`src/rtl/seg7_pkg.sv`:
```
// Shared constants and types for the 7-segment readback path.
// Segments are active-low, listed g..a (bit 0 = a); digit enables are active-low.
package seg7_pkg;

  localparam logic [6:0] SEG_0     = 7'b1000000;
  localparam logic [6:0] SEG_1     = 7'b1111001;
  localparam logic [6:0] SEG_2     = 7'b0100100;
  localparam logic [6:0] SEG_3     = 7'b0110000;
  localparam logic [6:0] SEG_4     = 7'b0011001;
  localparam logic [6:0] SEG_5     = 7'b0010010;
  localparam logic [6:0] SEG_6     = 7'b0000010;
  localparam logic [6:0] SEG_7     = 7'b1111000;
  localparam logic [6:0] SEG_8     = 7'b0000000;
  localparam logic [6:0] SEG_9     = 7'b0010000;
  localparam logic [6:0] SEG_BLANK = 7'b1111111;

  localparam logic [3:0] EN_D0   = 4'b1110;
  localparam logic [3:0] EN_D1   = 4'b1101;
  localparam logic [3:0] EN_D2   = 4'b1011;
  localparam logic [3:0] EN_D3   = 4'b0111;
  localparam logic [3:0] EN_NONE = 4'b1111;

  typedef enum logic [1:0] {
    ST_IDLE   = 2'd0,
    ST_SETTLE = 2'd1,
    ST_HELD   = 2'd2
  } cap_state_t;

  // A scan pattern is usable only when exactly one digit is selected.
  function automatic logic en_one_low(input logic [3:0] en);
    return ($countones(~en) == 1);
  endfunction

  function automatic logic [1:0] en_index(input logic [3:0] en);
    logic [1:0] idx;
    case (en)
      EN_D1:   idx = 2'd1;
      EN_D2:   idx = 2'd2;
      EN_D3:   idx = 2'd3;
      default: idx = 2'd0;
    endcase
    return idx;
  endfunction

endpackage

```
`src/rtl/seg7_decode.sv`:
```
// Combinational active-low segment pattern to nibble decoder.
// Blank decodes to 4'hF; anything outside the table also yields 4'hF with o_unknown set.
module seg7_decode
  import seg7_pkg::*;
(
  input  logic [6:0] i_seg,
  output logic [3:0] o_val,
  output logic       o_unknown
);

  always_comb begin
    o_val     = 4'hF;
    o_unknown = 1'b0;
    case (i_seg)
      SEG_0:     o_val = 4'h0;
      SEG_1:     o_val = 4'h1;
      SEG_2:     o_val = 4'h2;
      SEG_3:     o_val = 4'h3;
      SEG_4:     o_val = 4'h4;
      SEG_5:     o_val = 4'h5;
      SEG_6:     o_val = 4'h6;
      SEG_7:     o_val = 4'h7;
      SEG_8:     o_val = 4'h8;
      SEG_9:     o_val = 4'h9;
      SEG_BLANK: o_val = 4'hF;
      default:   o_unknown = 1'b1;
    endcase
  end

endmodule

```
`src/rtl/display_capture.sv`:
```
// Recovers the four displayed nibbles from a multiplexed 7-segment bus.
// Optional feature macro DISPLAY_CAPTURE_SEG_ERR_EN: flag undecodable patterns (value 4'hE, seg_err pulse).
module display_capture
  import seg7_pkg::*;
#(
  parameter int unsigned STABLE_CYCLES  = 16,
  parameter int unsigned TIMEOUT_CYCLES = 200000
) (
  input  logic       clk,
  input  logic       reset,
  input  logic [3:0] enabled,
  input  logic [6:0] ag,
  output logic [3:0] d3,
  output logic [3:0] d2,
  output logic [3:0] d1,
  output logic [3:0] d0,
  output logic [3:0] digit_valid,
  output logic       frame_done,
  output logic       stale,
  output logic       seg_err,
  output cap_state_t dbg_state
);

  localparam int CNT_W = (STABLE_CYCLES > 2) ? $clog2(STABLE_CYCLES) : 1;
  localparam int TO_W  = $clog2(TIMEOUT_CYCLES + 1);
  localparam logic [CNT_W-1:0] CNT_MAX = CNT_W'(STABLE_CYCLES - 1);
  localparam logic [TO_W-1:0]  TO_MAX  = TO_W'(TIMEOUT_CYCLES);
  localparam logic [TO_W-1:0]  TO_LAST = TO_W'(TIMEOUT_CYCLES - 1);

  // Sample register and stability tracking
  logic [3:0]       r_en;
  logic [6:0]       r_ag;
  logic             r_chg;
  logic [CNT_W-1:0] r_cnt;
  logic             w_diff;

  assign w_diff = ({enabled, ag} != {r_en, r_ag});

  always_ff @(posedge clk) begin
    if (reset) begin
      r_en  <= EN_NONE;
      r_ag  <= SEG_BLANK;
      r_chg <= 1'b0;
      r_cnt <= '0;
    end else begin
      r_en  <= enabled;
      r_ag  <= ag;
      r_chg <= w_diff;
      if (w_diff)
        r_cnt <= '0;
      else if (r_cnt != CNT_MAX)
        r_cnt <= r_cnt + CNT_W'(1);
    end
  end

  // Decode of the held sample
  logic [3:0] w_dec;
  logic       w_unknown;
  logic [3:0] w_val;
  logic       w_err;

  seg7_decode u_decode (
    .i_seg     (r_ag),
    .o_val     (w_dec),
    .o_unknown (w_unknown)
  );

`ifdef DISPLAY_CAPTURE_SEG_ERR_EN
  assign w_val = w_unknown ? 4'hE : w_dec;
  assign w_err = w_unknown;
`else
  assign w_val = w_unknown ? 4'hF : w_dec;
  assign w_err = 1'b0;
`endif

  // FSM, capture, frame and timeout state
  cap_state_t      r_state;
  logic [3:0]      r_d [4];
  logic [3:0]      r_valid;
  logic [3:0]      r_mask;
  logic            r_frame;
  logic            r_stale;
  logic            r_err;
  logic [TO_W-1:0] r_to;

  logic       w_capture;
  logic [3:0] w_sel;
  logic [1:0] w_idx;
  logic [3:0] w_mask_nx;

  // r_chg reflects a change seen on the previous edge, so the counter value
  // read here belongs to the same held sample that r_ag/r_en carry.
  assign w_capture = (r_state == ST_SETTLE) && !r_chg && (r_cnt == CNT_MAX);
  assign w_sel     = ~r_en;
  assign w_idx     = en_index(r_en);
  assign w_mask_nx = r_mask | w_sel;

  always_ff @(posedge clk) begin
    if (reset) begin
      r_state <= ST_IDLE;
      r_d[0]  <= 4'hF;
      r_d[1]  <= 4'hF;
      r_d[2]  <= 4'hF;
      r_d[3]  <= 4'hF;
      r_valid <= 4'b0000;
      r_mask  <= 4'b0000;
      r_frame <= 1'b0;
      r_stale <= 1'b0;
      r_err   <= 1'b0;
      r_to    <= '0;
    end else begin
      r_frame <= 1'b0;
      r_err   <= 1'b0;

      if (r_chg)
        r_state <= en_one_low(r_en) ? ST_SETTLE : ST_IDLE;
      else if (w_capture)
        r_state <= ST_HELD;

      // A capture on the expiry cycle takes priority, so stale never rises then.
      if (w_capture) begin
        r_d[w_idx] <= w_val;
        r_valid    <= r_valid | w_sel;
        r_to       <= '0;
        r_stale    <= 1'b0;
        r_err      <= w_err;
        if (w_mask_nx == 4'b1111) begin
          r_frame <= 1'b1;
          r_mask  <= 4'b0000;
        end else begin
          r_mask  <= w_mask_nx;
        end
      end else if (r_to != TO_MAX) begin
        r_to <= r_to + TO_W'(1);
        if (r_to == TO_LAST) begin
          r_stale <= 1'b1;
          r_valid <= 4'b0000;
          r_mask  <= 4'b0000;
        end
      end
    end
  end

  assign d0          = r_d[0];
  assign d1          = r_d[1];
  assign d2          = r_d[2];
  assign d3          = r_d[3];
  assign digit_valid = r_valid;
  assign frame_done  = r_frame;
  assign stale       = r_stale;
  assign seg_err     = r_err;
  assign dbg_state   = r_state;

endmodule
```
`config.mk`:
```
export PLATFORM = ihp-sg13g2
export DESIGN_NAME = display_capture
export DESIGN_NICKNAME = d
export VERILOG_FILES = /design/src/rtl/seg7_pkg.sv /design/src/rtl/seg7_decode.sv /design/src/rtl/display_capture.sv
export SDC_FILE = /design/constraint.sdc
export NUM_CORES = 1
export LEC_CHECK = 0
export BUFFER_PORTS_ARGS = -buffer_cell sg13g2_buf_2
export CORE_AREA = 18 18 124 127
export DETAILED_ROUTE_END_ITERATION = 16
export DIE_AREA = 0 0 142 145
export GPL_ROUTABILITY_DRIVEN = 0
export GPL_TIMING_DRIVEN = 0
export HOLD_SLACK_MARGIN = 0.02
export PLACE_DENSITY = 0.84
export SYNTH_ARGS = -nofsm -noshare
export SYNTH_HDL_FRONTEND = slang
export SYNTH_SLANG_ARGS = --single-unit
```
`constraint.sdc`:
```
create_clock -name clk -period 1.2 [get_ports clk]
set_input_delay 0 -clock clk [delete_from_list [all_inputs] [get_ports clk]]
set_output_delay 0 -clock clk [all_outputs]
set_load 0.005 [all_outputs]
```
; ---- Yosys cells after proc, flatten, opt, wreduce, memory -nomap -nowiden
; Memories as Yosys holds them, arrays and structs flattened.
; Cells that the tools add are included.
[word_totals]
register_bits = 46
ramBits = 16
in_bits = 13
out_inout_bits = 25
elab_cells = 75
n_memories = 1
[memory_table]
columns = memory, depth, width, read_ports, rd_ports_with_merged_regs, wr, line
row1 = r_d, 4, 4, 4, 0, 4, display_capture.sv:78  ; logic [3:0] r_d [4];
[op_classes]
add_sub_neg = 5
eq_ne = 21
n_mux = 20
n_bitwise = 4
n_reduce_logical = 14
[op_table]
columns = cell, n
row1 = case mux 4 bit (10 select lines), 1
row2 = equality test 7 bit (second input constant), 4
row3 = two-way mux 4 bit, 7
row4 = equality test 7 x 5 -> 1 bit (second input constant), 3
row5 = adder 18 x 1 -> 18 bit (second input constant), 1
row6 = equality test 18 bit (second input constant), 1
row7 = inequality test 18 bit (second input constant), 1
row8 = equality test 4 bit (second input constant), 4
row9 = equality test 7 x 6 -> 1 bit (second input constant), 2
row10 = inequality test 11 bit, 1
row11 = OR reduction 11 bit, 1
row12 = two-way mux 1 bit, 8
row13 = OR 4 bit, 2
row14 = equality test 7 x 2 -> 1 bit (second input constant), 1
row15 = logical NOT 7 bit, 1
row16 = two-way mux 2 bit, 3
row17 = case mux 2 bit (3 select lines), 1
row18 = nonzero test 2 bit, 3
row19 = OR reduction 2 bit, 3
row20 = adder 1 x 1 -> 2 bit, 2
row21 = adder 4 x 1 -> 4 bit (second input constant), 1
row22 = equality test 4 x 3 -> 1 bit (second input constant), 1
row23 = inequality test 4 bit (second input constant), 1
row24 = NOT 4 bit, 1
row25 = 8 further kinds, 10

; ---- Longest topological paths before layout
; Gate-level depths: netlist (run 1).
[logic_depth]
word_depth = 8
depth_mapped = 7
ltp_nobuf = 5

; ---- Hierarchy
; A second synthesis (run 1) with hierarchy kept.
[hier_totals]
hier_cells = 332
hier_area_um2 = 5793.3
[by_module_without_submodules]
columns = mod, instances, cells_per_inst, area_per_inst_um2, seq_area_each_um2
row1 = display_capture, 1, 299, 5472.2, 3037.3
row2 = seg7_decode, 1, 33, 321.1, 0.0

; ---- Worst setup path after synthesis (run 1)
; OpenSTA, ideal clock, no wires.
[synth_path]
path_type = register -> register
startpoint = register r_cnt[2]
endpoint = memory r_d[0][2]
setup_ns = 0.122
arrival_ns = 1.018
required_ns = 1.078
setup_slack_ns = 0.061
stages_incl_launch_ff = 7
n_path_buf = 2
period_less_slack_ns = 1.139
path_cell_list = dfrbpq_1 -> nand4_1 -> or3_1 -> buf_2 -> buf_4 -> or4_1 -> mux2_1
[synth_lines]
columns = element, line
row1 = from (decl), display_capture.sv:34  ; logic [CNT_W-1:0] r_cnt;
row2 = from (signal assigned), display_capture.sv:52  ; r_cnt <= r_cnt + CNT_W'(1);
row3 = to (decl), display_capture.sv:78

==> results_dict.tcl, run 1 <==
set metrics [dict create \
    num_rows 28 \
    synth_top_area_cell "dfrbpq_1" \
    syn2layout_area_growth_pct 37.9 \
    diodes 0 \
    fp.dieArea_um2 20600 \
    wl_um 12100 \
    final.min_clock_period_ns 1.27 \
    clockRootBuffer "buf_4" \
    synth_area_um2 5720 \
    crit_path_start_kind "flop" \
    hold_viol 0 \
    nWellTaps 0 \
    drv_fanout 1 \
    violations "fanout limit, setup timing" \
    ys_ff_latch 62 \
    synth.area.top_cells "dfrbpq_1, nor2_1, xnor2_1, or2_1, xor2_1" \
    rsz0062_at_grt "yes" \
    overflow 0 \
    fin_tns_setup_ns -0.499 \
    grt_pass1_wl_um 17500 \
    timing.final.ws_setup_ns -0.0694 \
    cts_buffers 17 \
    layout_common_cells "tiehi, dfrbpq_1, buf_1" \
    mostFrequentLayoutCell "tiehi" \
    synthDistinctLibCells 34 \
    regArea_um2 3060 \
    fin_nets 520 \
    final_max_slew_viol_count 0 \
    tightest_slew_ns 0.231 \
    fmax_mhz 788 \
    nFillCells 485 \
    synth_warnings 1 \
    critPathKind "reg2reg" \
    htreeDepth 4 \
    utilization_pct 70.5 \
    fin_crit_sh_pct 106 \
    detailed_place_hpwl_um 7190 \
    antenna_left 0 \
    ios 38 \
    grt_max_degree 17 \
    firstDrtPassIters 4 \
    placedCellCount 437 \
    muxShareOfSynthArea_pct 2.25 \
    power.density_nw_per_um2 580 \
    grt_pass1_vias 2780 \
    synth_top_cell_area_share_pct 53.1 \
    wl_per_cell_um 23.8 \
    drcViolationCount 0 \
    finalInstanceArea_um2 7880 \
    antenna_found_initial 0 \
    core_um2 11200 \
    hold_path_class "in2reg" \
    die_x_um 142 \
    initialDrtViolationCount 262 \
    clk_latency_ns 0.33 \
    end_kind "flop" \
    initial_core_util_pct 51.2 \
    multi_input_area_um2 2600 \
    place.port_buffers 35 \
    drive_above_1_share_pct 23.7 \
    cts.path.max_buffers 2 \
    synth-xor-area-share_pct 7.87 \
    synth_comb_area_leader "simple AND/OR/NAND/NOR gates" \
    status "complete, but fails checks" \
    worstPathMaxFanout 5 \
    final_cell_count_no_fill 507 \
    required_ns 1.40 \
    clock-skew-final_ns 0.00901 \
    synth-simple-area-share_pct 26.3 \
    vias_per_cell 5.79 \
    maxCapViolations 0 \
    syn-mean-instance-area_um2 17.3 \
    slew_headroom_pct 90.8 \
    syn_inst 330 \
    cp.arrival_ns 1.47 \
    cts_tree "done" \
    place_area_um2 6560 \
    clk_pin_slew_ns 0.03 \
    synth_compound_area_share_pct 6.06 \
    ys_seq_area_share_pct 53.1 \
    power.leakage_nw 266 \
    cts_sinks 62 \
    vias 2934 \
    die_h_um 145 \
    ir_drop_uv 7840 \
    setup-violations-final 17 \
    track_usage_pct 7.57 \
]
[cell type report]
class,instances,share of cell area [%]
Sequential cell,62,38.8
Timing Repair Buffer,101,14.3
Clock buffer,17,4.97
Inverter,15,1.04
Tie cell,63,5.80
Multi-Input combinational cell,235,33.0
Clock inverter,2,0.138
Buffer,12,1.89
[synthesized netlist by cell type]
cell type and count:
a21o_1 1, a21oi_1 15, a21oi_2 1, a221oi_1 2, a22oi_1 5, and2_1 13
and3_1 3, and4_1 5, buf_1 6, buf_2 6, buf_4 4, dfrbpq_1 62
inv_1 15, mux2_1 6, mux2_2 1, nand2_1 15, nand2b_1 4, nand3_1 9
nand3b_1 1, nand4_1 12, nor2_1 41, nor2b_1 10, nor3_1 10, nor3_2 2
nor4_1 9, nor4_2 2, o21ai_1 11, or2_1 23, or3_1 1, or4_1 2
tiehi 1, tielo 1, xnor2_1 19, xor2_1 12
[metal layers]
metal   track usage, %  part of all wire, %  vias up  wire, µm
Metal1               -                    -     1463         -
Metal5               0                 0.41        -        50
Metal3            10.9                   37      142      4510
Metal4           0.154                  8.7        7      1050
Metal2            20.1                   54     1322      6470
[logic make-up (layout without fill, tap and decap cells)]
logic type             Yosys count  count (layout)
flip-flops                      62              62
AO/OA/AOI/OAI                   35              35
XOR/XNOR                        31              31
AND/OR/NAND/NOR                162             162
buffers and inverters           31             147
other                            2              63
multiplexers                     7               7
[final timing paths]
check | start | end | slack, ns | cells past startpoint
setup reg to reg | r_cnt[2]$_SDFFE_PP0P_ | r_d[1][2]$_SDFFCE_PN1P_ | -0.07 | 8
hold / removal | reset | r_d[0][3]$_SDFFCE_PN1P_ | 0.11 | 4
setup / recovery | r_cnt[2]$_SDFFE_PP0P_ | r_d[1][2]$_SDFFCE_PN1P_ | -0.07 | 8
hold reg to reg | r_mask[0]$_SDFFE_PP0P_ | r_mask[0]$_SDFFE_PP0P_ | 0.29 | 2
[critical path, cell delays in order (launching register included)]
cell	delay, ns
dfrbpq_2	0.18
nand4_1	0.18
or3_1	0.23
buf_2	0.10
buf_1	0.07
nor3_2	0.11
buf_8	0.12
nor3_1	0.04
a21oi_1	0.10
[power breakdown]
group / total (W) / switching (W) / internal (W)
clock network: 0.00158 / 0.000574 / 0.00101
logic: 0.000239 / 0.000126 / 0.000113
registers: 0.00275 / 0.0000250 / 0.00273
[stage by stage]
stage                     setup slack (ns)  power, W  hold slack [ns]
after CTS                         -0.00576   0.00456           0.0913
after global routing                -0.162   0.00473            0.123
final                              -0.0694   0.00457            0.113
after detailed placement            -0.303   0.00293            0.185
after floorplan                     0.0606   0.00288            0.109
after global placement              -0.136   0.00292            0.181
[repair_timing]
| item | CTS | global route |
|---|---|---|
| hold buffers | 12 | 0 |
| setup buffers | 22 | 22 |
| setup endpoints to repair | 40 | 39 |
| hold endpoints to repair | 19 | 0 |
| pin swaps | 19 | 28 |
| resized for setup | 36 | 35 |
[state kept, by name (all words and copies together) (netlist names)]
register and flops:
r_ag 7, stale 1, r_d 16, r_to 18
r_chg 1, r_cnt 4, r_mask 4, digit_valid 4
frame_done 1, r_en 4, dbg_state 2
(Power assumes the default switching activity.)
==> inputs of run 2 (changes only) <==
CORE_AREA = 18 18 119 122   (was 18 18 124 127)
DIE_AREA = 0 0 137 140   (was 0 0 142 145)
PLACE_DENSITY = 0.88   (was 0.84)
clock period = 1.35 ns   (was 1.2 ns; I/O delays follow)
==> results_dict.tcl, run 2 (same netlist as run 1, synthesis figures left out) <==
set metrics [dict create \
    status "complete, but fails checks" \
    violations "fanout limit" \
    dp_worst_setup_slack_ns -0.145 \
    slew_headroom_pct 87.9 \
    track_usage_pct 7.67 \
    hp-start "ag[1]" \
    setup-violations-final 0 \
    path_delay_family "simple AND/OR/NAND/NOR gates" \
    worstPathMaxFanout 7 \
    critPathBufInv 3 \
    rsz0062_at_grt "yes" \
    drv_fanout 1 \
    cts_buffers 17 \
    wl_metal2_um 5870 \
    clock-skew-final_ns 0.00306 \
    initial_core_util_pct 55.8 \
    wl_um 10400 \
    cts_tree "done" \
    hold_path_class "in2reg" \
    nWellTaps 0 \
    layout_common_cells "tiehi, dfrbpq_1, buf_2" \
    largest_reg_flops 18 \
    fmax_mhz 783 \
    power.leakage_nw 228 \
    maxCapViolations 0 \
    fin_crit_sh_pct 94.6 \
    mostFrequentLayoutCell "tiehi" \
    place_area_um2 6560 \
    cts.path.max_buffers 2 \
    fp.dieArea_um2 19200 \
    grt_pass1_wl_um 16600 \
    max_stage_delay_ns 0.20 \
    required_ns 1.55 \
    drive_above_1_share_pct 19.8 \
    rr_startpoint "r_cnt[3]$_SDFFE_PP0P_" \
    vias 2679 \
    fin_nets 498 \
    tightest_slew_ns 0.304 \
    overflow 0 \
    die_h_um 140 \
    wl_per_cell_um 21.5 \
    routed-wl-metal3_um 4250 \
    detailed_place_hpwl_um 7370 \
    critical_path.slowest_cell "dfrbpq_2" \
    power.density_nw_per_um2 544 \
    die_x_um 137 \
    clockRootBuffer "buf_4" \
    diodes 0 \
    drcViolationCount 0 \
    end_kind "flop" \
    timing.final.ws_setup_ns 0.0723 \
    vias_per_cell 5.52 \
    grt_pass1_vias 2688 \
    firstDrtPassIters 5 \
    wl_metal4_um 309 \
    clk_pin_slew_ns 0.03 \
    num_rows 27 \
    antenna_left 0 \
    finalInstanceArea_um2 7390 \
    ir_drop_uv 6920 \
    htreeDepth 4 \
    final_max_slew_viol_count 0 \
    cts_sinks 62 \
    syn2layout_area_growth_pct 29.3 \
    ios 38 \
    antenna_found_initial 0 \
    place.port_buffers 35 \
    path_cells "nand4_1 > buf_2 > nor4_2 > buf_2 > nand4_1 > buf_4 > nor2b_1 > o21ai_1" \
    core_um2 10200 \
    crit_path_start_kind "flop" \
    setup.worst_path.start "r_cnt[3]$_SDFFE_PP0P_" \
    critPathKind "reg2reg" \
    clk_latency_ns 0.33 \
    hold_viol 0 \
    grt_max_degree 17 \
    final.min_clock_period_ns 1.28 \
    largest-register "r_to" \
    cp.arrival_ns 1.48 \
    largestRegisters "r_to: 18 flops, r_d: 16 flops, r_ag: 7 flops" \
    initialDrtViolationCount 200 \
]
[run 2: cell types whose count changed in the layout (fill, tap and decap cells not counted), sizes merged]
cell	change
buf	-22
[run 2: path summary, 6_finish.rpt]
check | endpoint | slack, ns | cells after the start
hold / removal | r_ag[1]$_SDFF_PP1_ | 0.21 | 3
setup / recovery | r_d[2][2]$_SDFFCE_PN1P_ | 0.07 | 8
setup reg to reg | r_d[2][2]$_SDFFCE_PN1P_ | 0.07 | 8
hold reg to reg | stale$_SDFFE_PP0P_ | 0.29 | 2
[run 2: layer usage]
layer | vias to the layer above | part of all wire [%] | global-route usage [%]
Metal1 | 1412 | - | -
Metal2 | 1184 | 56 | 20.9
Metal3 | 81 | 41 | 11.2
Metal4 | 2 | 3.0 | 0
Metal5 | - | 0 | 0
[run 2: area by class of cell]
type | count | area [µm²]
clock buffers | 17 | 392
tie cells | 63 | 457
clock inverters | 2 | 10.9
multi-input cells | 235 | 2510
repair buffers | 75 | 740
flip-flops and latches | 62 | 3050
fillers | 444 | 2840
inverters | 15 | 81.6
plain buffers | 16 | 156
[run 2: through the flow]
step                hold WS (ns)  power [W]  std cells  utilization, %  TNS, ns
detailed placement         0.184    0.00261        437            64.0   -0.694
finish                     0.214    0.00402        485            72.2        0
CTS                        0.198    0.00404        471            70.5        0
global route               0.188    0.00416        485            72.2   -0.254
global placement           0.181    0.00260        426            63.3        0
floorplan                  0.109    0.00256        391               -        0
[run 2: what timing repair did]
item / CTS / global route
endpoints found under the hold margin: 15 / 0
setup buffers: 3 / 14
cloned: 0 / 0
hold buffers: 12 / 0
pin swaps: 3 / 11
endpoints found under the setup margin: 19 / 38
gates resized for setup: 5 / 22
[run 2: power breakdown]
| group | total (W) | switching, W | internal, W |
|---|---|---|---|
| registers | 0.00244 | 0.0000228 | 0.00242 |
| clock network | 0.00140 | 0.000501 | 0.000895 |
| logic | 0.000183 | 0.000101 | 0.0000818 |
[run 2: worst reg2reg max path, stage by stage (launching register included)]
cell	delay (ns)
dfrbpq_2	0.20
nand4_1	0.17
buf_2	0.13
nor4_2	0.09
buf_2	0.14
nand4_1	0.12
buf_4	0.13
nor2b_1	0.08
o21ai_1	0.09
